`src/rtl/tile_attr_fetch_if.sv`:
```
// Bundle for the tile fetcher: the burst command, the VRAM read port and
// the output tile stream. The fetcher is the master; the PPU side (memory,
// command source, background shifter) is the slave.
interface tile_attr_fetch_if #(
    parameter int ADDR_W = 16,
    parameter int CNT_W  = 6
);
    // Burst command
    logic              start;
    logic [1:0]        start_nt;
    logic [4:0]        start_x;
    logic [4:0]        start_y;
    logic [CNT_W-1:0]  count;
    logic              busy;

    // VRAM read port
    logic              mem_req;
    logic [ADDR_W-1:0] mem_addr;
    logic              mem_ack;
    logic [7:0]        mem_rdata;

    // Output tile stream (first-word fall-through FIFO head)
    logic              tile_valid;
    logic              tile_ready;
    logic [7:0]        tile_index;
    logic [1:0]        tile_pal;
    logic [1:0]        tile_nt;
    logic [4:0]        tile_x;

    modport master (
        input  start, start_nt, start_x, start_y, count,
        output busy,
        output mem_req, mem_addr,
        input  mem_ack, mem_rdata,
        output tile_valid, tile_index, tile_pal, tile_nt, tile_x,
        input  tile_ready
    );

    modport slave (
        output start, start_nt, start_x, start_y, count,
        input  busy,
        input  mem_req, mem_addr,
        output mem_ack, mem_rdata,
        input  tile_valid, tile_index, tile_pal, tile_nt, tile_x,
        output tile_ready
    );
endinterface

```
`src/rtl/tile_attr_fetch.sv`:
```
// Background tile burst fetcher. Walks tiles left to right from a start
// position, reading the nametable byte and (on a cache miss) the attribute
// byte for each, then pushes {index, palette, nametable, x} into a small
// first-word fall-through FIFO. Crossing x=31 flips to the horizontally
// adjacent nametable.
module tile_attr_fetch #(
    parameter int ADDR_W     = 16,
    parameter int FIFO_DEPTH = 4,
    parameter int CNT_W      = 6
) (
    input  logic              clk,
    input  logic              rst,
    tile_attr_fetch_if.master bus
);
    localparam int PTR_W = $clog2(FIFO_DEPTH);

    typedef enum logic [1:0] {IDLE, NT_RD, AT_RD, PUSH} state_t;

    typedef struct packed {
        logic [7:0] index;
        logic [1:0] pal;
        logic [1:0] nt;
        logic [4:0] x;
    } tile_t;

    state_t            state, state_nxt;
    logic [1:0]        nt_q;
    logic [4:0]        x_q, y_q;
    logic [CNT_W-1:0]  remain_q;
    logic [7:0]        index_q;
    logic              cache_valid;
    logic [13:0]       cache_addr;
    logic [7:0]        cache_data;

    logic [13:0]       nt_addr, at_addr;
    logic [2:0]        pal_shift;
    logic              cache_hit;
    logic              mem_req_c;
    logic [ADDR_W-1:0] mem_addr_c;
    logic              push, pop, full, empty;

    tile_t             fifo_mem [FIFO_DEPTH];
    logic [PTR_W-1:0]  wr_ptr, rd_ptr;
    logic [PTR_W:0]    fill;
    tile_t             head;

    // Nametable byte 0x2000|nt<<10|y<<5|x, attribute byte 0x23C0|nt<<10|(y>>2)<<3|(x>>2).
    assign nt_addr   = {2'b10, nt_q, y_q, x_q};
    assign at_addr   = {2'b10, nt_q, 4'b1111, y_q[4:2], x_q[4:2]};
    assign pal_shift = {y_q[1], x_q[1], 1'b0};
    assign cache_hit = cache_valid && (cache_addr == at_addr);

    assign full  = (fill == (PTR_W+1)'(FIFO_DEPTH));
    assign empty = (fill == '0);
    assign pop   = !empty && bus.tile_ready;

    // State register.
    // NOTE: sequential state is updated with non-blocking assignments so every
    // flop samples pre-edge values regardless of block ordering.
    always_ff @(posedge clk) begin
        if (rst) state <= IDLE;
        else     state <= state_nxt;
    end

    // Next-state and memory port decode.
    // NOTE: every output of this block gets a default first; otherwise a
    // path that skips an assignment infers a latch.
    always_comb begin
        state_nxt  = state;
        mem_req_c  = 1'b0;
        mem_addr_c = '0;
        push       = 1'b0;
        unique case (state)
            IDLE: begin
                if (bus.start && (bus.count != '0)) state_nxt = NT_RD;
            end
            NT_RD: begin
                mem_req_c  = 1'b1;
                mem_addr_c = ADDR_W'(nt_addr);
                if (bus.mem_ack) state_nxt = cache_hit ? PUSH : AT_RD;
            end
            AT_RD: begin
                mem_req_c  = 1'b1;
                mem_addr_c = ADDR_W'(at_addr);
                if (bus.mem_ack) state_nxt = PUSH;
            end
            PUSH: begin
                // A same-cycle pop frees the slot even when the FIFO is full.
                if (!full || pop) begin
                    push      = 1'b1;
                    state_nxt = (remain_q == CNT_W'(1)) ? IDLE : NT_RD;
                end
            end
            default: state_nxt = IDLE;
        endcase
    end

    // Burst position, fetched bytes and the single-entry attribute cache.
    always_ff @(posedge clk) begin
        if (rst) begin
            nt_q        <= '0;
            x_q         <= '0;
            y_q         <= '0;
            remain_q    <= '0;
            index_q     <= '0;
            cache_valid <= 1'b0;
            cache_addr  <= '0;
            cache_data  <= '0;
        end else begin
            if (state == IDLE && bus.start && (bus.count != '0)) begin
                nt_q        <= bus.start_nt;
                x_q         <= bus.start_x;
                y_q         <= bus.start_y;
                remain_q    <= bus.count;
                cache_valid <= 1'b0;
            end
            if (state == NT_RD && bus.mem_ack) index_q <= bus.mem_rdata;
            if (state == AT_RD && bus.mem_ack) begin
                cache_data  <= bus.mem_rdata;
                cache_addr  <= at_addr;
                cache_valid <= 1'b1;
            end
            if (push) begin
                remain_q <= remain_q - CNT_W'(1);
                x_q      <= x_q + 5'd1;
                if (x_q == 5'd31) nt_q[0] <= ~nt_q[0];
            end
        end
    end

    // FIFO storage.
    // NOTE: the storage array has no reset; occupancy is tracked by the
    // pointers, so stale contents are never observed.
    always_ff @(posedge clk) begin
        if (push) fifo_mem[wr_ptr] <= '{index: index_q, pal: cache_data[pal_shift +: 2],
                                        nt: nt_q, x: x_q};
    end

    // FIFO pointers and occupancy.
    always_ff @(posedge clk) begin
        if (rst) begin
            wr_ptr <= '0;
            rd_ptr <= '0;
            fill   <= '0;
        end else begin
            if (push) wr_ptr <= wr_ptr + PTR_W'(1);
            if (pop)  rd_ptr <= rd_ptr + PTR_W'(1);
            case ({push, pop})
                2'b10:   fill <= fill + (PTR_W+1)'(1);
                2'b01:   fill <= fill - (PTR_W+1)'(1);
                default: fill <= fill;
            endcase
        end
    end

    assign head           = fifo_mem[rd_ptr];
    assign bus.busy       = (state != IDLE);
    assign bus.mem_req    = mem_req_c;
    assign bus.mem_addr   = mem_addr_c;
    assign bus.tile_valid = !empty;
    assign bus.tile_index = empty ? 8'd0 : head.index;
    assign bus.tile_pal   = empty ? 2'd0 : head.pal;
    assign bus.tile_nt    = empty ? 2'd0 : head.nt;
    assign bus.tile_x     = empty ? 5'd0 : head.x;
endmodule

```
`src/flat_wrapper.sv`:
```
// flat-port wrapper written by rule: the top's interface ports become plain ports
module tile_attr_fetch_flat 
#(
    parameter int ADDR_W     = 16,
    parameter int FIFO_DEPTH = 4,
    parameter int CNT_W      = 6
)
  (clk, rst, bus_start, bus_start_nt, bus_start_x, bus_start_y, bus_count, bus_busy, bus_mem_req, bus_mem_addr, bus_mem_ack, bus_mem_rdata, bus_tile_valid, bus_tile_index, bus_tile_pal, bus_tile_nt, bus_tile_x, bus_tile_ready);
  tile_attr_fetch_if #(.ADDR_W(ADDR_W), .CNT_W(CNT_W)) bus_i ();
  input  logic clk;
  input  logic rst;
  input wire logic [$bits(bus_i.start)-1:0] bus_start;
  input wire logic [$bits(bus_i.start_nt)-1:0] bus_start_nt;
  input wire logic [$bits(bus_i.start_x)-1:0] bus_start_x;
  input wire logic [$bits(bus_i.start_y)-1:0] bus_start_y;
  input wire logic [$bits(bus_i.count)-1:0] bus_count;
  output wire logic [$bits(bus_i.busy)-1:0] bus_busy;
  output wire logic [$bits(bus_i.mem_req)-1:0] bus_mem_req;
  output wire logic [$bits(bus_i.mem_addr)-1:0] bus_mem_addr;
  input wire logic [$bits(bus_i.mem_ack)-1:0] bus_mem_ack;
  input wire logic [$bits(bus_i.mem_rdata)-1:0] bus_mem_rdata;
  output wire logic [$bits(bus_i.tile_valid)-1:0] bus_tile_valid;
  output wire logic [$bits(bus_i.tile_index)-1:0] bus_tile_index;
  output wire logic [$bits(bus_i.tile_pal)-1:0] bus_tile_pal;
  output wire logic [$bits(bus_i.tile_nt)-1:0] bus_tile_nt;
  output wire logic [$bits(bus_i.tile_x)-1:0] bus_tile_x;
  input wire logic [$bits(bus_i.tile_ready)-1:0] bus_tile_ready;
  assign bus_i.start = bus_start;
  assign bus_i.start_nt = bus_start_nt;
  assign bus_i.start_x = bus_start_x;
  assign bus_i.start_y = bus_start_y;
  assign bus_i.count = bus_count;
  assign bus_busy = bus_i.busy;
  assign bus_mem_req = bus_i.mem_req;
  assign bus_mem_addr = bus_i.mem_addr;
  assign bus_i.mem_ack = bus_mem_ack;
  assign bus_i.mem_rdata = bus_mem_rdata;
  assign bus_tile_valid = bus_i.tile_valid;
  assign bus_tile_index = bus_i.tile_index;
  assign bus_tile_pal = bus_i.tile_pal;
  assign bus_tile_nt = bus_i.tile_nt;
  assign bus_tile_x = bus_i.tile_x;
  assign bus_i.tile_ready = bus_tile_ready;
  tile_attr_fetch #(.ADDR_W(ADDR_W), .FIFO_DEPTH(FIFO_DEPTH), .CNT_W(CNT_W)) u_core (.clk(clk), .rst(rst), .bus(bus_i));
endmodule
```
`config.mk`:
```
export PLATFORM = ihp-sg13g2
export DESIGN_NAME = tile_attr_fetch_flat
export DESIGN_NICKNAME = d
export VERILOG_FILES = /design/src/rtl/tile_attr_fetch_if.sv /design/src/rtl/tile_attr_fetch.sv /design/src/flat_wrapper.sv
export SDC_FILE = /design/constraint.sdc
export NUM_CORES = 1
export LEC_CHECK = 0
export BUFFER_PORTS_ARGS = -buffer_cell sg13g2_buf_2
export CORE_MARGIN = 17
export CORE_UTILIZATION = 63
export CTS_CLUSTER_SIZE = 7
export DETAILED_ROUTE_END_ITERATION = 7
export GPL_ROUTABILITY_DRIVEN = 1
export PLACE_DENSITY_LB_ADDON = 0.08
export SYNTH_ARGS = -nofsm -noshare
export SYNTH_HDL_FRONTEND = slang
export SYNTH_SLANG_ARGS = --single-unit
```
`constraint.sdc`:
```
create_clock -name clk -period 2.2 [get_ports clk]
set_input_delay 0 -clock clk [delete_from_list [all_inputs] [get_ports clk]]
set_output_delay 0 -clock clk [all_outputs]
set_load 0.05 [all_outputs]
```
==> impl_table.tex, run 1 <==
\begin{tabular}{lr}
\hline
Metric & Value \\
\hline
\multicolumn{2}{l}{\textbf{Outcome}} \\
Outcome & finished with violations \\
Failing checks & fanout limit \\
\multicolumn{2}{l}{\textbf{Synth}} \\
Largest area contributor in the netlist & sg13g2\_dfrbpq\_1 \\
Most used standard cells in the synthesized netlist & sg13g2\_dfrbpq\_1, sg13g2\_nand2\_1, sg13g2\_mux2\_1, sg13g2\_a21oi\_1, sg13g2\_buf\_1 \\
Main synth FF type & sg13g2\_dfrbpq\_1 \\
Fraction of post-synthesis cell area in the top cell type by area & 54.9\% \\
Mean post-synth cell area & 20.5 um\^{}2 \\
Sequential cell area fraction in the yosys report & 54.9\% \\
Post-Syn Instances & 536 \\
Number of warnings printed during yosys synthesis & 1 \\
Seq cells post-synth & 123 \\
Distinct cell type count of the synthesized netlist & 36 \\
Biggest area contributors in the synthesized netlist & sg13g2\_dfrbpq\_1, sg13g2\_mux2\_1, sg13g2\_mux4\_1 \\
Cell area after synthesis & 11,000 um\^{}2 \\
Top-count cell post-synth & sg13g2\_dfrbpq\_1 \\
\multicolumn{2}{l}{\textbf{Global route}} \\
Gr ovfl total & 0 \\
Global-route usage over all layers & 10.0\% \\
Initial antenna violation count & 0 \\
Via count of the first global-routing pass & 4,893 \\
Largest net degree at the start of global routing & 17 \\
Wire length of the first global-routing pass & 32,300 um \\
\multicolumn{2}{l}{\textbf{Routing}} \\
DRC violations left & 0 \\
DRT Pass-1 Iters & 4 \\
Total vias in the final route & 4,601 \\
Final ANT Viol Nets & 0 \\
Drt wl/cell & 24.6 um \\
Total wire length & 19,900 um \\
Number of design-rule violations left by the first detailed-router iteration & 295 \\
Vias per std cell & 5.69 \\
\multicolumn{2}{l}{\textbf{Worst setup path}} \\
Data arrival time at the worst-slack endpoint & 1.72 ns \\
Crit Reg-Reg Endpoint & u\_core.y\_q[4]\$\_SDFFE\_PP0P\_ \\
Launching point of the worst reg2reg path & u\_core.state[1]\$\_SDFFE\_PP0P\_ \\
Minimum setup slack among reg-to-reg paths & 0.57 ns \\
Cells on worst reg2reg path & 7 \\
Req. time, crit path & 2.20 ns \\
Setup crit start kind & flip-flop \\
Crit end category & primary output \\
Worst setup path class & flip-flop to primary output \\
Maximum fanout along the worst path & 8 \\
\multicolumn{2}{l}{\textbf{Job}} \\
\# Max-Cap Violations & 0 \\
\multicolumn{2}{l}{\textbf{Die}} \\
Initial core utilization & 64.9\% \\
Num ports & 67 \\
Floorplan die area & 27,500 um\^{}2 \\
Core Region & 16,900 um\^{}2 \\
Well-Tap Cells & 0 \\
Total number of placement rows & 34 \\
Die X-Extent & 166 um \\
Vertical extent of the die & 166 um \\
\multicolumn{2}{l}{\textbf{Finish}} \\
Finished Core Util & 81.1\% \\
Area growth from synthesis to layout & 25.0\% \\
Post-route design area & 13,700 um\^{}2 \\
Share of cells above drive strength 1 & 14.7\% \\
Count of inserted antenna diode cells & 0 \\
Number of filler instances in the final layout & 598 \\
Number of standard cells in the layout, taps in and fillers out & 808 \\
Post-layout net count & 836 \\
\multicolumn{2}{l}{\textbf{Min path}} \\
Hold Crit Class & input port to flip-flop \\
Worst min-delay path startpoint & bus\_start\_nt[1] \\
Number of instances on the worst hold path & 4 \\
WHS Endpoint & u\_core.nt\_q[1]\$\_SDFFE\_PP0P\_ \\
\multicolumn{2}{l}{\textbf{Clock network}} \\
Clock sinks & 123 \\
Master cell of the clock root buffer & sg13g2\_buf\_4 \\
Clock buffer depth & 3 \\
Post-CTS Setup Inserts & 0 \\
Number of levels in the clock H-tree & 5 \\
Clock tree from TritonCTS & built \\
Skew-Pair Late Insertion Delay & 0.43 ns \\
Cts-stage hold buffer count & 36 \\
Cts bufs inserted & 49 \\
Post-cts repair resize count & 0 \\
Clock transition at the registers of the reported paths & 0.04 ns \\
\multicolumn{2}{l}{\textbf{Timing}} \\
Largest clock skew in the final design & 0.00894 ns \\
Number of failing setup endpoints in the final timing report & 0 \\
Max-fanout violation count & 1 \\
Hold Fails Final Rpt & 0 \\
Min Clock Period, post-route & 1.72 ns \\
Final count of pins violating max slew & 0 \\
Transition time of the tightest slew-check pin & 0.437 ns \\
Setup TNS after final layout & 0 ns \\
Share of the cycle needed by the critical path after routing & 78.0\% \\
Highest clock rate & 583 MHz \\
Rel. slew slack & 82.6\% \\
Unrepaired setup endpoints after global routing & false \\
\multicolumn{2}{l}{\textbf{Placement}} \\
Final HPWL DP & 14,400 um \\
Cell Count Post-Placement & 718 \\
RD Place Congestion & 0.519 \\
Placed standard-cell area & 12,200 um\^{}2 \\
PortBufs & 63 \\
\multicolumn{2}{l}{\textbf{Power}} \\
Peak VDD IR & 4290 uV \\
Lkg Pwr & 299 nW \\
Power density normalized to cell area & 433 nW/um\^{}2 \\
\hline
\end{tabular}
[final cells by class]
cell class,count,area (um^2),area share [%]
multi-input cells,349,4340,31.6
inverters,13,70.8,0.516
tie cells,126,914,6.67
repair buffers,143,1480,10.8
flip-flops and latches,123,6030,43.9
clock buffers,49,856,6.25
clock inverters,5,27.2,0.198
[how the worst max path moves through the flow]
stage                                            end  slack, ns  depth (start not counted)
floorplan                  u_core.nt_q[0]$_SDFF_PP0_       0.98                          8
global placement    u_core.fifo_mem[0][13]$_DFFE_PP_       0.67                          5
detailed placement   u_core.fifo_mem[0][9]$_DFFE_PP_       0.58                          5
CTS                                bus_tile_index[1]       0.48                          4
global route                        bus_mem_addr[11]       0.42                          6
finish                             bus_tile_index[1]       0.48                          4
[layer usage]
layer / wire, um / global-route usage (%)
Metal3: 8500 / 15.1
Metal2: 10800 / 26.0
Metal5: 2 / 0
Metal4: 640 / 0.427
[kinds of logic (layout without fill, tap and decap cells)]
family                    Yosys count  in the layout  synth area share (%)
AOI/OAI and AO/OA                  84             84                  7.65
xor gates and xnor gates           12             12                  1.59
DFF                               123            123                  54.9
other                               2            126                 0.132
muxes                              83             83                  17.2
and+or+nand+nor                   170            170                  13.1
buffers and inverters              62            210                  5.42
[flip-flops by register name, indices dropped and copies added (netlist names), named ones only]
name	cells
u_core.state	2
u_core.nt_q	2
u_core.wr_ptr	2
u_core.cache_addr	9
u_core.index_q	8
u_core.fifo_mem	68
u_core.remain_q	6
u_core.rd_ptr	2
u_core.cache_data	8
u_core.y_q	5
u_core.x_q	5
u_core.cache_valid	1
u_core.fill	3
[cells in the final DEF (no fill, tap or decap), types with 6 or more instances in the layout]
cell,instances
sg13g2_a21o_1,6
sg13g2_a21oi_1,46
sg13g2_a221oi_1,6
sg13g2_a22oi_1,10
sg13g2_and2_1,27
sg13g2_buf_1,42
sg13g2_buf_2,65
sg13g2_buf_4,33
sg13g2_buf_8,16
sg13g2_dfrbpq_1,123
sg13g2_dlygate4sd3_1,36
sg13g2_inv_1,18
sg13g2_mux2_1,64
sg13g2_mux4_1,19
sg13g2_nand2_1,78
sg13g2_nor2_1,16
sg13g2_nor2b_1,7
sg13g2_nor3_1,9
sg13g2_nor4_1,7
sg13g2_o21ai_1,15
sg13g2_tiehi,123
sg13g2_xnor2_1,7
[stage by stage]
step	hold WS (ns)	power (mW)	setup WS (ns)
finish	0.125	5.94	0.485
global route	0.0969	6.15	0.415
CTS	0.112	5.93	0.478
detailed placement	0.181	4.15	0.581
global placement	0.172	4.12	0.675
floorplan	0.106	3.98	0.976
[critical path, stage by stage (launching register included)]
cell and delay, ns:
sg13g2_dfrbpq_1 0.42, sg13g2_buf_1 0.34, sg13g2_mux4_1 0.31, sg13g2_and2_1 0.09, sg13g2_buf_2 0.13
[report_power, final]
part	internal, mW	switching (mW)	total [mW]
sequential	3.29	0.117	3.40
combinational	0.355	0.425	0.780
clock	1.08	0.668	1.75
(Power assumes the default switching activity.)
==> inputs of run 2 (changes only) <==
Settings changed: ABC_AREA set to 1, CORE_UTILIZATION 63 to 53.
Clock period 2.2 ns to 1.5 ns, I/O delays scaled along.
==> run 2 against run 1 <==
  * Register-to-register slack worse by 0.38 ns
  * Count of clock-buffer cells in the layout unchanged
  * Largest power group unchanged
  * Critical endpoint is now bus_tile_index[5]
  * Hold slack better by 0.047 ns
  * Clock power rose to 2.5 times the previous value
  * The run still ends with fanout limit unresolved
  * Largest cell class unchanged
==> impl_table.tex, run 2 <==
\begin{tabular}{lr}
\hline
Metric & Value \\
\hline
\multicolumn{2}{l}{\textbf{Clock network}} \\
Clock sinks & 123 \\
Number of levels in the clock H-tree & 5 \\
Clock buffer depth & 3 \\
Clock transition at the registers of the reported paths & 0.02 ns \\
Clock tree from TritonCTS & built \\
Master cell of the clock root buffer & sg13g2\_buf\_8 \\
Cts bufs inserted & 49 \\
Skew-Pair Late Insertion Delay & 0.36 ns \\
\multicolumn{2}{l}{\textbf{Power}} \\
Sw Ratio & 26.5\% \\
Lkg Pwr & 481 nW \\
Flop pwr share & 42.0\% \\
Power density normalized to cell area & 821 nW/um\^{}2 \\
Internal power summed over all cells & 9.01 mW \\
Peak VDD IR & 6460 uV \\
Clock share of power & 35.8\% \\
Combinational cell fraction of total power & 22.2\% \\
Net Switching & 3.24 mW \\
\multicolumn{2}{l}{\textbf{Timing}} \\
Highest clock rate & 715 MHz \\
Min Clock Period, post-route & 1.40 ns \\
Number of failing setup endpoints in the final timing report & 0 \\
Rel. slew slack & 85.0\% \\
Unrepaired setup endpoints after global routing & false \\
Final Hold Slack & 0.172 ns \\
Share of the cycle needed by the critical path after routing & 93.2\% \\
Hold Fails Final Rpt & 0 \\
Setup TNS after final layout & 0 ns \\
Largest clock skew in the final design & 0.00798 ns \\
Transition time of the tightest slew-check pin & 0.377 ns \\
Final count of pins violating max slew & 0 \\
Max-fanout violation count & 1 \\
\multicolumn{2}{l}{\textbf{Synth}} \\
Top-count cell post-synth & sg13g2\_dfrbpq\_1 \\
Distinct cell type count of the synthesized netlist & 30 \\
Sequential cell area fraction in the yosys report & 52.9\% \\
Cell area after synthesis & 11,400 um\^{}2 \\
Post-Syn Instances & 735 \\
Most used standard cells in the synthesized netlist & sg13g2\_dfrbpq\_1, sg13g2\_o21ai\_1, sg13g2\_a21oi\_1, sg13g2\_nand2\_1, sg13g2\_inv\_1 \\
Fraction of post-synthesis cell area in the top cell type by area & 52.9\% \\
Main synth FF type & sg13g2\_dfrbpq\_1 \\
Mean post-synth cell area & 15.5 um\^{}2 \\
Largest area contributor in the netlist & sg13g2\_dfrbpq\_1 \\
Number of warnings printed during yosys synthesis & 1 \\
Biggest area contributors in the synthesized netlist & sg13g2\_dfrbpq\_1, sg13g2\_o21ai\_1, sg13g2\_a21oi\_1 \\
Seq cells post-synth & 123 \\
\multicolumn{2}{l}{\textbf{Global route}} \\
Via count of the first global-routing pass & 5,628 \\
Initial antenna violation count & 0 \\
Global-route usage over all layers & 9.26\% \\
Largest net degree at the start of global routing & 17 \\
Gr ovfl total & 0 \\
Wire length of the first global-routing pass & 35,500 um \\
\multicolumn{2}{l}{\textbf{Die}} \\
Num ports & 67 \\
Well-Tap Cells & 0 \\
Initial core utilization & 54.4\% \\
Total number of placement rows & 38 \\
Die X-Extent & 181 um \\
Floorplan die area & 32,600 um\^{}2 \\
Vertical extent of the die & 181 um \\
Core Region & 21,000 um\^{}2 \\
\multicolumn{2}{l}{\textbf{Finish}} \\
Post-layout net count & 1,056 \\
Largest regs & u\_core.fifo\_mem (68), u\_core.cache\_addr (9) \\
Area growth from synthesis to layout & 30.9\% \\
Share of cells above drive strength 1 & 15.9\% \\
Most common cell after layout, fill and taps aside & sg13g2\_tiehi \\
Register containing the most flip-flops in the final layout & u\_core.fifo\_mem \\
Number of flip-flops in the largest register & 68 \\
Count of inserted antenna diode cells & 0 \\
Top library cells by usage in the layout, fill and taps aside & sg13g2\_tiehi, sg13g2\_dfrbpq\_1, sg13g2\_o21ai\_1, sg13g2\_a21oi\_1, sg13g2\_nand2\_1 \\
\multicolumn{2}{l}{\textbf{Routing}} \\
DRT Metal2 WL & 12,600 um \\
Drt wl/cell & 21.6 um \\
Routed Metal3 length & 8790 um \\
Vias per std cell & 5.38 \\
Total wire length & 22,200 um \\
Total vias in the final route & 5,531 \\
Number of design-rule violations left by the first detailed-router iteration & 331 \\
DRT Pass-1 Iters & 5 \\
DRC violations left & 0 \\
Metal4 WL & 782 um \\
Final ANT Viol Nets & 0 \\
\multicolumn{2}{l}{\textbf{Worst setup path}} \\
Data arrival time at the worst-slack endpoint & 1.40 ns \\
Setup crit start kind & flip-flop \\
Crit end category & primary output \\
Maximum fanout along the worst path & 8 \\
Req. time, crit path & 1.50 ns \\
Worst setup path class & flip-flop to primary output \\
\multicolumn{2}{l}{\textbf{Job}} \\
\# Max-Cap Violations & 0 \\
\multicolumn{2}{l}{\textbf{Placement}} \\
Final HPWL DP & 16,500 um \\
PortBufs & 63 \\
RD Place Congestion & 0.505 \\
\multicolumn{2}{l}{\textbf{Outcome}} \\
Outcome & finished with violations \\
Failing checks & fanout limit \\
\multicolumn{2}{l}{\textbf{Min path}} \\
Hold Crit Class & input port to flip-flop \\
\hline
\end{tabular}
[run 2: cell type report]
type / count / area (um^2)
clock buffers: 49 / 1500
multi-input cells: 476 / 4310
fillers: 1006 / 6030
inverters: 83 / 466
tie cells: 126 / 914
clock inverters: 5 / 27.2
flip-flops and latches: 123 / 6030
repair buffers: 166 / 1680
[run 2: layer usage]
layer | vias to the layer above | share of wire [%] | global-route usage (%)
Metal4 | 0 | 3.5 | 0.0273
Metal5 | - | 0 | 0
Metal3 | 133 | 40 | 13.4
Metal2 | 2434 | 57 | 25.1
Metal1 | 2964 | - | -
[run 2: critical path, stage by stage, from the launching register on]
cell             delay [ns]
sg13g2_dfrbpq_2        0.23
sg13g2_inv_2           0.09
sg13g2_buf_8           0.11
sg13g2_buf_1           0.14
sg13g2_a21oi_1         0.11
sg13g2_o21ai_1         0.08
sg13g2_a21oi_1         0.11
sg13g2_buf_2           0.17
[run 2: final timing paths]
kind | to | slack, ns | depth (start not counted) | from
hold / removal | u_core.rd_ptr[0]$_SDFFE_PP0P_ | 0.17 | 3 | rst
setup reg to reg | u_core.remain_q[2]$_SDFFE_PP0P_ | 0.19 | 8 | u_core.fill[1]$_SDFFE_PP0P_
setup / recovery | bus_tile_index[5] | 0.10 | 7 | flip-flop
hold reg to reg | u_core.fifo_mem[1][14]$_DFFE_PP_ | 0.28 | 2 | u_core.fifo_mem[1][14]$_DFFE_PP_
[run 2: kinds of logic (layout without fill, tap and decap cells)]
| family | count (synthesis) | in the layout | synth area share [%] |
|---|---|---|---|
| AOI/OAI and AO/OA | 237 | 237 | 19.6 |
| xor gates and xnor gates | 9 | 9 | 1.15 |
| buffers and inverters | 134 | 303 | 9.22 |
| DFF | 123 | 123 | 52.9 |
| muxes | 4 | 4 | 0.637 |
| other | 2 | 126 | 0.127 |
| and+or+nand+nor | 226 | 226 | 16.4 |
[run 2: repair_timing]
| action | CTS | global route |
|---|---|---|
| hold endpoints to repair | 43 | 0 |
| hold buffers | 31 | 0 |
| setup buffers | 0 | 3 |
| setup endpoints to repair | 6 | 19 |
| gates resized for setup | 1 | 6 |
| pin swaps | 0 | 1 |
[run 2: metrics by stage]
step / power, mW / worst slack, ns / utilization (%) / instances / instance area [um^2]
floorplan: 7.03 / 0.460 / - / 859 / 12300
global placement: 7.71 / 0.263 / 61.2 / 939 / 12800
detailed placement: 7.78 / 0.0405 / 61.2 / 940 / 12800
CTS: 12.3 / 0.0149 / 70.9 / 1025 / 14900
global route: 12.7 / 0.00349 / 71.2 / 1028 / 14900
finish: 12.3 / 0.102 / 71.2 / 1028 / 14900
[run 2: power by group through the flow]
stage	Sequential [mW]	Clock [mW]	Combinational, mW
4_1_cts	5.14	4.43	2.69
2_1_floorplan	5.09	0	1.93
6_report	5.15	4.39	2.72
5_1_grt	5.18	4.60	2.97
3_5_place_dp	5.17	0	2.60
3_3_place_gp	5.16	0	2.55
==> inputs of run 3 (changes only) <==
Settings changed: CORE_UTILIZATION 53 to 30, GPL_ROUTABILITY_DRIVEN 1 to 0, MAX_ROUTING_LAYER set to Metal4.
==> run 3 against run 2 <==
  * The flow still finishes with violations (fanout limit)
  * Final cell count is 0.78% higher
  * Count of clock-buffer cells in the layout stayed put
  * Register-to-register slack hardly changed
  * Maximum frequency is 1.7% higher
  * Via count fell by 3.2%
  * Largest power group unchanged
  * Highest routed layer unchanged
==> impl_table.tex, run 3 (synthesis gave the netlist of run 2 again) <==
\begin{tabular}{lr}
\hline
Metric & Value \\
\hline
\multicolumn{2}{l}{\textbf{Outcome}} \\
Outcome & finished with violations \\
Failing checks & fanout limit \\
\multicolumn{2}{l}{\textbf{Die}} \\
Floorplan die area & 52,400 um\^{}2 \\
Core Region & 37,500 um\^{}2 \\
Well-Tap Cells & 0 \\
Num ports & 67 \\
Initial core utilization & 30.4\% \\
Total number of placement rows & 51 \\
Vertical extent of the die & 229 um \\
Die X-Extent & 229 um \\
\multicolumn{2}{l}{\textbf{Timing}} \\
Setup TNS after final layout & 0 ns \\
Min Clock Period, post-route & 1.37 ns \\
Hold Fails Final Rpt & 0 \\
Max-fanout violation count & 1 \\
Transition time of the tightest slew-check pin & 0.298 ns \\
Number of failing setup endpoints in the final timing report & 0 \\
Largest clock skew in the final design & 0.00426 ns \\
Unrepaired setup endpoints after global routing & false \\
Rel. slew slack & 88.1\% \\
Highest clock rate & 727 MHz \\
Final count of pins violating max slew & 0 \\
Share of the cycle needed by the critical path after routing & 91.7\% \\
\multicolumn{2}{l}{\textbf{Finish}} \\
Top library cells by usage in the layout, fill and taps aside & sg13g2\_dfrbpq\_1, sg13g2\_tiehi, sg13g2\_o21ai\_1, sg13g2\_a21oi\_1, sg13g2\_nand2\_1 \\
Post-layout net count & 1,064 \\
Largest regs & u\_core.fifo\_mem (68), u\_core.cache\_addr (9) \\
Share of cells above drive strength 1 & 16.5\% \\
Area growth from synthesis to layout & 31.5\% \\
Register containing the most flip-flops in the final layout & u\_core.fifo\_mem \\
Number of standard cells in the layout, taps in and fillers out & 1,036 \\
Count of inserted antenna diode cells & 0 \\
Number of flip-flops in the largest register & 68 \\
Number of filler instances in the final layout & 2,408 \\
\multicolumn{2}{l}{\textbf{Clock network}} \\
Post-CTS Setup Inserts & 0 \\
Master cell of the clock root buffer & sg13g2\_buf\_8 \\
Clock sinks & 123 \\
Clock tree from TritonCTS & built \\
Clock transition at the registers of the reported paths & 0.02 ns \\
Clock buffer depth & 3 \\
Skew-Pair Late Insertion Delay & 0.37 ns \\
Number of levels in the clock H-tree & 5 \\
Cts bufs inserted & 49 \\
\multicolumn{2}{l}{\textbf{Global route}} \\
Wire length of the first global-routing pass & 36,900 um \\
Gr ovfl total & 0 \\
Via count of the first global-routing pass & 5,808 \\
Largest net degree at the start of global routing & 17 \\
Global-route usage over all layers & 8.52\% \\
Initial antenna violation count & 0 \\
\multicolumn{2}{l}{\textbf{Power}} \\
Internal power summed over all cells & 9.01 mW \\
Peak VDD IR & 20,100 uV \\
Lkg Pwr & 1480 nW \\
Combinational cell fraction of total power & 22.2\% \\
Sw Ratio & 26.7\% \\
Net Switching & 3.28 mW \\
Power density normalized to cell area & 819 nW/um\^{}2 \\
Flop pwr share & 41.7\% \\
Clock share of power & 36.1\% \\
\multicolumn{2}{l}{\textbf{Worst setup path}} \\
Master of the slowest instance on the critical path & sg13g2\_dfrbpq\_1 \\
Ordered cell list for the critical path & inv\_1 -> nor2\_1 -> inv\_1 -> buf\_2 -> o21ai\_1 -> buf\_2 \\
Crit end category & primary output \\
Worst setup path class & flip-flop to primary output \\
Data arrival time at the worst-slack endpoint & 1.37 ns \\
Maximum fanout along the worst path & 8 \\
Req. time, crit path & 1.50 ns \\
Peak per-stage delay on the critical path & 0.23 ns \\
Setup crit start kind & flip-flop \\
\multicolumn{2}{l}{\textbf{Routing}} \\
Vias per std cell & 5.17 \\
DRT Pass-1 Iters & 4 \\
Final ANT Viol Nets & 0 \\
DRC violations left & 0 \\
Total wire length & 23,300 um \\
Drt wl/cell & 22.5 um \\
Number of design-rule violations left by the first detailed-router iteration & 136 \\
Total vias in the final route & 5,352 \\
\multicolumn{2}{l}{\textbf{Placement}} \\
Cell Count Post-Placement & 951 \\
PortBufs & 63 \\
Final HPWL DP & 17,800 um \\
\multicolumn{2}{l}{\textbf{Job}} \\
\# Max-Cap Violations & 0 \\
\multicolumn{2}{l}{\textbf{Min path}} \\
Hold Crit Class & input port to flip-flop \\
\hline
\end{tabular}
run 3: cell count changes in the layout (fill, tap and decap cells not counted), sizes merged:
cell  delta
buf      +8
run 3: worst paths after layout:
check,to,start,cells past startpoint,slack [ns]
setup / recovery,bus_mem_addr[1],u_core.state[1]$_SDFFE_PP0P_,6,0.13
hold / removal,u_core.rd_ptr[1]$_SDFFE_PP0P_,rst,3,0.17
setup reg to reg,u_core.fifo_mem[1][11]$_DFFE_PP_,u_core.state[0]$_SDFFE_PP0P_,7,0.19
hold reg to reg,u_core.fifo_mem[1][3]$_DFFE_PP_,u_core.fifo_mem[1][3]$_DFFE_PP_,2,0.28
run 3: cell type report:
type                       instances  area (um^2)  area share (%)
timing repair buffer             174         1740            11.6
multi-input combinational        476         4310            28.7
sequential                       123         6030            40.2
inverter                          83          466            3.11
tie                              126          914            6.10
clock buffer                      49         1500            10.0
clock inverter                     5         27.2           0.182
run 3: repair_timing:
| item | in CTS | in global routing |
|---|---|---|
| hold buffers | 31 | 0 |
| resized for setup | 2 | 7 |
| endpoints found under the setup margin | 7 | 15 |
| hold endpoints to repair | 42 | 0 |
run 3: power by group through the flow:
| stage | combinational, mW | sequential, mW | clock (mW) |
|---|---|---|---|
| after floorplan | 1.93 | 5.09 | 0 |
| after global placement | 2.67 | 5.16 | 0 |
| after detailed placement | 2.67 | 5.16 | 0 |
| after CTS | 2.75 | 5.13 | 4.51 |
| after global routing | 3.03 | 5.17 | 4.68 |
| final | 2.73 | 5.13 | 4.43 |
run 3: layer usage:
metal,track usage (%),vias to the layer above,wire length [um]
Metal5,-,-,0
Metal4,0,0,170
Metal3,11.1,27,11400
Metal2,13.8,2346,11700
Metal1,-,2979,-
run 3: critical path, delay by kind of cell (launching register included):
family,cells,cell delay [ns]
buffers and inverters,4,0.52
DFF,1,0.23
AOI/OAI and AO/OA,1,0.15
and+or+nand+nor,1,0.11
run 3: per-stage QoR:
step	total power [mW]	worst slack (ns)	instance area (um^2)	hold slack [ns]	util [%]
floorplan	7.03	0.460	12300	0.105	-
global placement	7.84	0.195	12900	0.181	34.5
detailed placement	7.84	0.142	12900	0.183	34.5
CTS	12.4	0.0164	15000	0.157	40.0
global route	12.9	0.00119	15000	0.176	40.0
finish	12.3	0.125	15000	0.173	40.0
